===== src/rtl/cast_rt_loader_if.sv =====
// Config-stream and route-table-write bundle for the multicast route-table loader.
// The master side feeds config words and observes writes/status; the slave side
// is the loader itself.
interface cast_rt_loader_if #(
   parameter int CN    = 5,
   parameter int DEPTH = 16
);
   localparam int AW = $clog2(DEPTH);

   logic              cfg_valid;
   logic              cfg_ready;
   logic [15:0]       cfg_data;
   logic              cfg_last;
   logic              wr_en;
   logic [AW-1:0]     wr_addr;
   logic [10+CN-1:0]  wr_data;
   logic              busy;
   logic              done;
   logic              err;
   logic [AW:0]       entry_count;

   modport master (
      output cfg_valid, cfg_data, cfg_last,
      input  cfg_ready, wr_en, wr_addr, wr_data, busy, done, err, entry_count
   );

   modport slave (
      input  cfg_valid, cfg_data, cfg_last,
      output cfg_ready, wr_en, wr_addr, wr_data, busy, done, err, entry_count
   );
endinterface


===== src/rtl/cast_rt_loader.sv =====
// Multicast route-table loader: parses config packets (LOAD / CLEAR / illegal)
// arriving as 16-bit words and issues registered route-table writes of
// {candidate mask, stream_id}. Errors are sticky until the next header.
module cast_rt_loader #(
   parameter int CN    = 5,
   parameter int DEPTH = 16
) (
   input logic               clk,
   input logic               rst,
   cast_rt_loader_if.slave   bus
);
   localparam int              AW        = $clog2(DEPTH);
   localparam int              EW        = 10 + CN;
   localparam logic [AW:0]     FULL      = (AW+1)'(DEPTH);
   localparam logic [AW-1:0]   LAST_ADDR = AW'(DEPTH - 1);
   localparam logic [9:0]      RSVD_ID   = 10'h3FF;
   localparam logic [3:0]      OP_LOAD   = 4'hA;
   localparam logic [3:0]      OP_CLEAR  = 4'hC;

   typedef enum logic [2:0] {
      IDLE,
      LOAD_ID,
      LOAD_MASK,
      CLEAR,
      DRAIN
   } state_t;

   state_t          state, state_nxt;
   logic            wr_en_r, wr_en_nxt;
   logic [AW-1:0]   wr_addr_r, wr_addr_nxt;
   logic [EW-1:0]   wr_data_r, wr_data_nxt;
   logic            done_r, done_nxt;
   logic            err_r, err_nxt;
   logic [AW:0]     cnt_r, cnt_nxt;
   logic [AW-1:0]   clr_addr, clr_nxt;
   logic            skip, skip_nxt;
   logic [9:0]      pend_id, id_nxt;

   logic            cfg_ready;
   logic            xfer;
   logic [3:0]      opcode;
   logic            last;
   logic            unused_hdr;

   function automatic logic [EW-1:0] pack_entry(input logic [CN-1:0] mask,
                                                input logic [9:0]    id);
      return {mask, id};
   endfunction

   // The loader takes words everywhere except while sweeping the table.
   assign cfg_ready  = !rst && (state != CLEAR);
   assign xfer       = bus.cfg_valid && cfg_ready;
   assign opcode     = bus.cfg_data[15:12];
   assign last       = bus.cfg_last;
   assign unused_hdr = ^bus.cfg_data[11:10];

   assign bus.cfg_ready   = cfg_ready;
   assign bus.wr_en       = wr_en_r;
   assign bus.wr_addr     = wr_addr_r;
   assign bus.wr_data     = wr_data_r;
   assign bus.done        = done_r;
   assign bus.err         = err_r;
   assign bus.entry_count = cnt_r;
   assign bus.busy        = (state != IDLE);

   // Next-state and next-output decode for the packet parser.
   always_comb begin
      state_nxt   = state;
      wr_en_nxt   = 1'b0;
      wr_addr_nxt = wr_addr_r;
      wr_data_nxt = wr_data_r;
      done_nxt    = 1'b0;
      err_nxt     = err_r;
      cnt_nxt     = cnt_r;
      clr_nxt     = clr_addr;
      skip_nxt    = skip;
      id_nxt      = pend_id;

      case (state)
         IDLE: begin
            if (xfer) begin
               if (opcode == OP_LOAD) begin
                  err_nxt = 1'b0;
                  cnt_nxt = '0;
                  if (last) begin
                     done_nxt = 1'b1;
                  end else begin
                     state_nxt = LOAD_ID;
                  end
               end else if (opcode == OP_CLEAR) begin
                  err_nxt   = 1'b0;
                  clr_nxt   = '0;
                  state_nxt = CLEAR;
               end else begin
                  err_nxt = 1'b1;
                  if (!last) begin
                     state_nxt = DRAIN;
                  end
               end
            end
         end

         LOAD_ID: begin
            if (xfer) begin
               if (cnt_r == FULL) begin
                  // Table already full: refuse the entry and flush the rest.
                  err_nxt   = 1'b1;
                  state_nxt = last ? IDLE : DRAIN;
               end else if (last) begin
                  // Packet ended on an id word: truncated, nothing written.
                  err_nxt   = 1'b1;
                  state_nxt = IDLE;
               end else begin
                  id_nxt    = bus.cfg_data[9:0];
                  skip_nxt  = (bus.cfg_data[9:0] == RSVD_ID);
                  if (bus.cfg_data[9:0] == RSVD_ID) begin
                     err_nxt = 1'b1;
                  end
                  state_nxt = LOAD_MASK;
               end
            end
         end

         LOAD_MASK: begin
            if (xfer) begin
               if (!skip) begin
                  wr_en_nxt   = 1'b1;
                  wr_addr_nxt = cnt_r[AW-1:0];
                  wr_data_nxt = pack_entry(bus.cfg_data[CN-1:0], pend_id);
                  cnt_nxt     = cnt_r + (AW+1)'(1);
               end
               if (last) begin
                  done_nxt  = 1'b1;
                  state_nxt = IDLE;
               end else begin
                  state_nxt = LOAD_ID;
               end
            end
         end

         CLEAR: begin
            wr_en_nxt   = 1'b1;
            wr_addr_nxt = clr_addr;
            wr_data_nxt = pack_entry('0, RSVD_ID);
            if (clr_addr == LAST_ADDR) begin
               done_nxt  = 1'b1;
               cnt_nxt   = '0;
               state_nxt = IDLE;
            end else begin
               clr_nxt = clr_addr + AW'(1);
            end
         end

         DRAIN: begin
            if (xfer && last) begin
               state_nxt = IDLE;
            end
         end

         default: begin
            state_nxt = IDLE;
         end
      endcase
   end

   // Control state and registered outputs; reset aborts any packet or sweep.
   always_ff @(posedge clk or posedge rst) begin
      if (rst) begin
         state     <= IDLE;
         wr_en_r   <= 1'b0;
         wr_addr_r <= '0;
         wr_data_r <= '0;
         done_r    <= 1'b0;
         err_r     <= 1'b0;
         cnt_r     <= '0;
         clr_addr  <= '0;
         skip      <= 1'b0;
      end else begin
         state     <= state_nxt;
         wr_en_r   <= wr_en_nxt;
         wr_addr_r <= wr_addr_nxt;
         wr_data_r <= wr_data_nxt;
         done_r    <= done_nxt;
         err_r     <= err_nxt;
         cnt_r     <= cnt_nxt;
         clr_addr  <= clr_nxt;
         skip      <= skip_nxt;
      end
   end

   // Pending stream_id is pure data and only meaningful after an id word.
   always_ff @(posedge clk) begin
      pend_id <= id_nxt;
   end
endmodule


===== src/flat_wrapper.sv =====
// flat-port wrapper written by rule: the top's interface ports become plain ports
module cast_rt_loader_flat 
#(
   parameter int CN    = 5,
   parameter int DEPTH = 16
)
  (clk, rst, bus_cfg_valid, bus_cfg_data, bus_cfg_last, bus_cfg_ready, bus_wr_en, bus_wr_addr, bus_wr_data, bus_busy, bus_done, bus_err, bus_entry_count);
  cast_rt_loader_if #(.CN(CN), .DEPTH(DEPTH)) bus_i ();
  input logic clk;
  input logic rst;
  input wire logic [$bits(bus_i.cfg_valid)-1:0] bus_cfg_valid;
  input wire logic [$bits(bus_i.cfg_data)-1:0] bus_cfg_data;
  input wire logic [$bits(bus_i.cfg_last)-1:0] bus_cfg_last;
  output wire logic [$bits(bus_i.cfg_ready)-1:0] bus_cfg_ready;
  output wire logic [$bits(bus_i.wr_en)-1:0] bus_wr_en;
  output wire logic [$bits(bus_i.wr_addr)-1:0] bus_wr_addr;
  output wire logic [$bits(bus_i.wr_data)-1:0] bus_wr_data;
  output wire logic [$bits(bus_i.busy)-1:0] bus_busy;
  output wire logic [$bits(bus_i.done)-1:0] bus_done;
  output wire logic [$bits(bus_i.err)-1:0] bus_err;
  output wire logic [$bits(bus_i.entry_count)-1:0] bus_entry_count;
  assign bus_i.cfg_valid = bus_cfg_valid;
  assign bus_i.cfg_data = bus_cfg_data;
  assign bus_i.cfg_last = bus_cfg_last;
  assign bus_cfg_ready = bus_i.cfg_ready;
  assign bus_wr_en = bus_i.wr_en;
  assign bus_wr_addr = bus_i.wr_addr;
  assign bus_wr_data = bus_i.wr_data;
  assign bus_busy = bus_i.busy;
  assign bus_done = bus_i.done;
  assign bus_err = bus_i.err;
  assign bus_entry_count = bus_i.entry_count;
  cast_rt_loader #(.CN(CN), .DEPTH(DEPTH)) u_core (.clk(clk), .rst(rst), .bus(bus_i));
endmodule

===== config.mk =====
export PLATFORM = asap7
export DESIGN_NAME = cast_rt_loader_flat
export DESIGN_NICKNAME = d
export VERILOG_FILES = /design/src/rtl/cast_rt_loader_if.sv /design/src/rtl/cast_rt_loader.sv /design/src/flat_wrapper.sv
export SDC_FILE = /design/constraint.sdc
export NUM_CORES = 1
export LEC_CHECK = 0
export BUFFER_PORTS_ARGS = -buffer_cell BUFx2_ASAP7_75t_R
export CAP_MARGIN = 20
export CELL_PAD_IN_SITES_DETAIL_PLACEMENT = 0
export CELL_PAD_IN_SITES_GLOBAL_PLACEMENT = 1
export CORE_MARGIN = 0.5
export CORE_UTILIZATION = 45
export CORNER = WC
export DETAILED_ROUTE_END_ITERATION = 7
export GPL_TIMING_DRIVEN = 0
export PLACE_DENSITY = 0.9
export SKIP_CTS_REPAIR_TIMING = 1
export SLEW_MARGIN = 20
export SYNTH_ARGS = -nofsm -noshare
export SYNTH_HDL_FRONTEND = slang
export SYNTH_SLANG_ARGS = --single-unit
export TNS_END_PERCENT = 50

===== constraint.sdc =====
# times in ps, capacitances in fF
create_clock -name clk -period 480 [get_ports clk]
set_input_delay 24 -clock clk [delete_from_list [all_inputs] [get_ports clk]]
set_output_delay 24 -clock clk [all_outputs]
set_load 1 [all_outputs]

==> flow_metrics.py, run 1 <==
metrics = {
    "run_status": {
        "status": "completed",
    },
    "routing": {
        "viasPerCell": 6.163,
        "drc": 0,
        "drt_pass1_iterations": 3,
        "ant_nets": 0,
        "num_vias": 2564,
        "drtIter0Drc": 37,
        "wl_m2_um": 252,
        "wl_m4_um": 45,
        "dr_wl_m3_um": 358,
        "post_drt_wl_per_cell_um": 1.615,
        "drt_wl_total_um": 672,
    },
    "worst_setup_path": {
        "crit_path_start_kind": "register",
        "cp.arrival_ps": 429,
        "startpoint": "u_core.state[2]",
        "cp.required_ps": 456,
        "crit_slowest_cell": "DFFASRHQNx1",
        "crit-reg2reg-launch": "u_core.clr_addr[0]",
        "critPathMaxFanout": 10,
        "path_delay_family": "buffers and inverters",
        "critPathBufInv": 4,
        "path_cells": "BUFx4f -> INVx1 -> OR3x1 -> BUFx3 -> AND2x2 -> BUFx2",
        "cp-end-kind": "primary output",
        "critPathMaxStageDelay_ps": 122,
        "worstSetupPathType": "reg2out",
    },
    "sta": {
        "slew_violations": 0,
        "worst_slew_pin_slew_ps": 174.7,
        "fmax_mhz": 2207,
        "grt_setup_unrepaired": "no",
        "skew_ps": 10.81,
        "period_minus_slack_ps": 453.0,
        "finalSetupViolCount": 0,
        "hold_viol": 0,
        "relSlewSlack": 0.4540,
        "final.setup.tns_ps": 0,
        "timing.final.crit_share": 0.9438,
    },
    "pwr": {
        "finalPower_mw": 0.4135,
        "p_int_mw": 0.2577,
        "ir_drop_v": 0.002615,
        "pwr-share-seq": 0.385,
        "comb_power_share": 0.506,
        "power.density_nw_per_um2": 9370,
        "swShare": 0.3759,
        "power_leakage_nw": 452.4,
        "p_clk_frac": 0.108,
        "power.switching_mw": 0.1554,
    },
    "clock_network": {
        "clk_latency_ps": 84,
        "cts_tree": "built",
        "max-clock-path-buffers": 2,
        "path_clk_slew_ps": 67,
        "clock-sinks": 45,
        "cts-buffers-inserted": 5,
        "root_buffer": "BUFx2",
        "ctsHtreeMaxLevel": 2,
    },
    "global_routing": {
        "grt_max_degree": 39,
        "grt_pass1_wl_um": 1055,
        "track_usage": 0.08519,
        "grt_pass1_vias": 2346,
        "overflow": 0,
    },
    "synthesis": {
        "yosysTopAreaCell": "DFFASRHQNx1",
        "synth_flop_cell": "DFFASRHQNx1",
        "synth_area_um2": 35.09,
        "synth_top_area_frac": 0.3781,
        "synth.distinct_cells": 36,
        "avgSynthCellArea_um2": 0.1450,
        "async_reset_ff_frac": 0.7778,
        "synth.yosys.seq_area_share": 0.4612,
        "yosysMostFrequentCell": "INVx1",
        "synth_seq_cells": 45,
        "synthCells": 242,
        "ys_top_cells_by_count": "INVx1 (40), DFFASRHQNx1 (35), NOR2x1 (13)",
        "synthTopCellsByArea": "DFFASRHQNx1 (38%), DFFHQNx1 (8.3%), INVx1 (5.0%)",
        "yosys_warnings": 1,
    },
    "die": {
        "dieArea_um2": 96.65,
        "die_w_um": 9.831,
        "core_um2": 75.58,
        "rows": 32,
        "die_h_um": 9.831,
        "io_pins": 49,
        "initial_core_util": 0.4643,
    },
    "layout": {
        "syn2layout_area_growth_pct": 25.76,
        "finalNetCount": 371,
        "final_cells": 416,
        "diodes": 0,
        "design_area_um2": 44.13,
        "layout-drive-gt1-share": 0.3920,
        "finish.utilization": 0.5839,
    },
    "place": {
        "portBuffers": 46,
        "dp_cells": 386,
        "placed_area_um2": 41.80,
        "globalplace.congestion": 0.5278,
        "hpwl_um": 488,
    },
    "worst_hold_path": {
        "hold_path.class": "in2async",
    },
    "job": {
        "cap_viol_max_count": 0,
    },
}
metal layers:
metal  global-route usage  part of all wire
M3                 0.1784              0.53
M6                      0                 0
M2                 0.1909              0.38
M5                0.02297             0.022
M4                0.02336             0.067
M7                      0                 0
metrics by stage:
stage | worst slack, ps | hold slack [ps]
floorplan | 108.4 | 36.73
global placement | 47.05 | 66.42
detailed placement | 43.54 | 65.90
CTS | 24.50 | -33.43
global route | 7.457 | 7.086
finish | 26.96 | 7.637
worst paths after layout:
kind                                             end  slack, ps  cells past startpoint
max                                    bus_cfg_ready         27                      6
min                               u_core.clr_addr[1]          8                      3
max reg2reg                   u_core.bus.wr_data[13]         71                      5
min reg2reg                    u_core.bus.wr_data[6]         71                      1
max in group asynchronous  u_core.bus.entry_count[3]        417                      3
min in group clk              u_core.bus.wr_data[10]         18                      4
power by group through the flow:
stage                     logic [mW]  clock network [mW]  registers [mW]
after CTS                      0.208              0.0452           0.159
after floorplan                0.168                   0           0.159
after global placement         0.205                   0           0.162
after global routing           0.220              0.0479           0.161
after detailed placement       0.207                   0           0.162
final                          0.209              0.0448           0.159
logic make-up (layout without fill, tap and decap cells):
family          count (synthesis)  count (layout)  share of synthesized area
simple gates                   67              67                     0.1953
compound gates                 67              67                     0.2235
buf+inv                        61             137                     0.1143
xor+xnor                        1               1                   0.004570
flops                          45              45                     0.4612
other cells                     1              35                   0.001246
final cells by class:
class,count,area (um^2)
multi-input cells,135,14.86
repair buffers,68,4.957
flip-flops and latches,45,16.18
plain buffers,17,2.012
clock inverters,1,0.07290
clock buffers,7,0.6415
inverters,44,2.012
fillers,445,31.45
tie cells,35,1.531
well taps,64,1.866
worst register-to-register path, stage delays in order, from the launching register on:
cell and delay (ps):
DFFASRHQNx1 132, OR4x1 74, AND4x2 44, AOI21x1 59
AO32x1 51, BUFx2 29
sequential cells by signal, indices dropped and copies added, names as in the netlist, 3 cells and up:
register and cells:
u_core.bus.wr_data 15, u_core.pend_id 10, u_core.bus.entry_count 5, u_core.bus.wr_addr 4
u_core.clr_addr 4, u_core.state 3
cells in the final DEF (no fill, tap or decap):
cell type,count
AND2x2,8
AND2x4,1
AND3x1,6
AND3x4,1
AND4x1,10
AND4x2,2
AND5x2,2
AO21x1,11
AO21x2,11
AO31x2,1
AO32x1,7
AOI211x1,4
AOI21x1,10
AOI22x1,10
BUFx10,1
BUFx12f,1
BUFx2,80
BUFx3,2
BUFx4f,1
BUFx6f,7
DFFASRHQNx1,35
DFFHQNx1,10
INVx1,40
INVx2,2
INVx3,3
NAND2x1,6
NAND2x2,1
NOR2x1,13
NOR2x2,1
OA21x2,9
OAI21x1,4
OR2x2,3
OR3x1,8
OR4x1,4
OR5x1,1
TIEHIx1,35
XNOR2x2,1
No activity file was read; power rests on OpenSTA's default activity.
==> run 2: changes to the inputs <==
--- a/config.mk
+++ b/config.mk
@@ -5,16 +5,18 @@
 export SDC_FILE = /design/constraint.sdc
 export NUM_CORES = 1
 export LEC_CHECK = 0
+export ABC_AREA = 1
 export BUFFER_PORTS_ARGS = -buffer_cell BUFx2_ASAP7_75t_R
 export CAP_MARGIN = 20
 export CELL_PAD_IN_SITES_DETAIL_PLACEMENT = 0
 export CELL_PAD_IN_SITES_GLOBAL_PLACEMENT = 1
+export CORE_ASPECT_RATIO = 2
 export CORE_MARGIN = 0.5
 export CORE_UTILIZATION = 45
 export CORNER = WC
 export DETAILED_ROUTE_END_ITERATION = 7
 export GPL_TIMING_DRIVEN = 0
-export PLACE_DENSITY = 0.9
+export PLACE_DENSITY = 0.91
 export SKIP_CTS_REPAIR_TIMING = 1
 export SLEW_MARGIN = 20
 export SYNTH_ARGS = -nofsm -noshare
==> flow_metrics.py, run 2 <==
metrics = {
    "run_status": {
        "status": "complete, but fails checks",
        "violations": "negative hold slack",
    },
    "worst_setup_path": {
        "cp.required_ps": 535,
        "cp-end-kind": "register",
        "crit_path_start_kind": "register",
        "critPathMaxStageDelay_ps": 98,
        "cp_common_cell": "BUFx6f",
        "regToRegSetupSlack_ps": 35,
        "worstSetupPathType": "reg2reg",
        "path_cells": "BUFx6f -> NOR2x2 -> AOI21x1 -> NAND3x2 -> NOR2x1 -> BUFx6f -> NAND2x1 -> OA21x2",
        "critPathMaxFanout": 10,
        "crit_slowest_cell": "DFFASRHQNx1",
        "cp.arrival_ps": 501,
    },
    "synthesis": {
        "ys_top_cells_by_count": "INVx1 (59), NAND2x1 (57), DFFASRHQNx1 (35)",
        "synth.distinct_cells": 27,
        "synth_flop_cell": "DFFASRHQNx1",
        "synthTopCellsByArea": "DFFASRHQNx1 (35%), NAND2x1 (13%), DFFHQNx1 (7.7%)",
        "yosysMostFrequentCell": "INVx1",
        "yosysTopAreaCell": "DFFASRHQNx1",
        "synth.yosys.seq_area_share": 0.4287,
        "synthCells": 290,
        "yosys_warnings": 1,
        "async_reset_ff_frac": 0.7778,
        "avgSynthCellArea_um2": 0.1302,
        "synth_seq_cells": 45,
        "synth_area_um2": 37.75,
        "synth_top_area_frac": 0.3515,
    },
    "pwr": {
        "comb_power_share": 0.425,
        "power.switching_mw": 0.1180,
        "ir_drop_v": 0.001612,
        "swShare": 0.3933,
        "power.density_nw_per_um2": 6239,
        "power_leakage_nw": 526.9,
        "p_int_mw": 0.1815,
        "pwr-share-seq": 0.411,
        "finalPower_mw": 0.3000,
        "p_clk_frac": 0.164,
    },
    "routing": {
        "drt_pass1_iterations": 4,
        "viasPerCell": 5.350,
        "drt_wl_total_um": 711,
        "post_drt_wl_per_cell_um": 1.439,
        "drtIter0Drc": 4,
        "num_vias": 2643,
        "wl_m2_um": 213,
        "dr_wl_m3_um": 438,
        "ant_nets": 0,
        "wl_m4_um": 33,
        "drc": 0,
    },
    "layout": {
        "largest_register_ffs": 15,
        "seq_area_um2": 16.18,
        "most-common-layout-cells": "BUFx2 (66), INVx1 (58), NAND2x1 (57)",
        "final_common_cell": "BUFx2",
        "layout-drive-gt1-share": 0.3050,
        "diodes": 0,
        "syn2layout_area_growth_pct": 27.38,
        "fillCellCount": 456,
        "finalNetCount": 420,
        "multiInputGateArea_um2": 17.99,
        "design_area_um2": 48.08,
        "final_cells": 494,
    },
    "place": {
        "dp_cells": 466,
        "portBuffers": 46,
        "globalplace.congestion": 0.5088,
        "placed_area_um2": 45.69,
        "hpwl_um": 584.3,
    },
    "job": {
        "cap_viol_max_count": 0,
    },
    "sta": {
        "fmax_mhz": 2245,
        "skew_ps": 5.490,
        "grt_setup_unrepaired": "no",
        "timing.final.crit_share": 0.9280,
        "slew_violations": 0,
        "worst_slew_pin_slew_ps": 117.3,
        "period_minus_slack_ps": 445.5,
        "final.setup.tns_ps": 0,
        "holdWs_ps": -2.853,
        "hold_viol": 1,
        "relSlewSlack": 0.6333,
        "finalSetupViolCount": 0,
    },
    "clock_network": {
        "cts-buffers-inserted": 5,
        "root_buffer": "BUFx4",
        "path_clk_slew_ps": 38,
        "ctsHtreeMaxLevel": 2,
        "clock-sinks": 45,
        "max-clock-path-buffers": 2,
        "clk_latency_ps": 82,
        "cts_tree": "built",
    },
    "global_routing": {
        "overflow": 0,
        "grt_max_degree": 17,
        "grt_pass1_vias": 2554,
        "track_usage": 0.08811,
        "grt_pass1_wl_um": 1142,
    },
    "die": {
        "initial_core_util": 0.4629,
        "dieArea_um2": 104.3,
        "die_h_um": 13.95,
        "io_pins": 49,
        "rows": 47,
        "core_um2": 81.55,
        "die_w_um": 7.476,
    },
    "worst_hold_path": {
        "hold_path.class": "in2reg",
    },
}
## run 2: power by group through the flow
stage	logic, mW	registers [mW]	clock network, mW
after CTS	0.123	0.125	0.0501
after floorplan	0.0983	0.125	0
final	0.128	0.123	0.0492
after global placement	0.120	0.127	0
after global routing	0.134	0.125	0.0524
after detailed placement	0.122	0.127	0
## run 2: kinds of logic (layout without fill, tap and decap cells)
| family | Yosys count | count (layout) | share of synthesized area |
|---|---|---|---|
| compound gates | 73 | 73 | 0.2144 |
| xor+xnor | 2 | 2 | 0.008497 |
| buf+inv | 68 | 144 | 0.09347 |
| flops | 45 | 45 | 0.4287 |
| other cells | 1 | 35 | 0.001159 |
| simple gates | 101 | 101 | 0.2538 |
## run 2: area by class of cell
cell class | count | area share
multi-input cells | 176 | 0.3742
inverters | 61 | 0.05670
flip-flops and latches | 45 | 0.3366
clock buffers | 6 | 0.01486
plain buffers | 7 | 0.01698
well taps | 94 | 0.05700
tie cells | 35 | 0.03184
clock inverters | 1 | 0.001516
repair buffers | 69 | 0.1104
## run 2: layer usage
metal  track usage  share of wire  vias to the layer above
M1               -              -                     1081
M2          0.1409           0.30                     1423
M3          0.2249           0.62                      106
M4         0.01976          0.046                       33
M5         0.03369          0.037                        0
M6               0              0                        0
M7               0              0                        -
## run 2: stage by stage
stage	setup WS, ps	util
5_1_grt	14.37	0.5897
3_3_place_gp	-40.69	0.5559
2_1_floorplan	58.41	-
3_5_place_dp	11.95	0.5603
6_report	34.54	0.5897
4_1_cts	9.317	0.5700
## run 2: critical path, delay by kind of cell (launching register included)
| family | cells | cell delay [ps] |
|---|---|---|
| AND/OR/NAND/NOR | 4 | 143 |
| AO/OA/AOI/OAI | 2 | 81 |
| flip-flops | 1 | 98 |
| buffers and inverters | 2 | 91 |
## run 2: worst paths after layout
check,from,end,cells after the start
worst min-delay path,bus_cfg_data[0],u_core.bus.wr_data[10],4
worst max register to register,u_core.state[0],u_core.bus.wr_data[3],8
worst max-delay path,u_core.state[0],u_core.bus.wr_data[3],8
max in group asynchronous,rst,u_core.clr_addr[1],5
min in group asynchronous,rst,u_core.bus.wr_data[8],4
worst min register to register,u_core.bus.wr_addr[0],u_core.bus.wr_addr[0],1
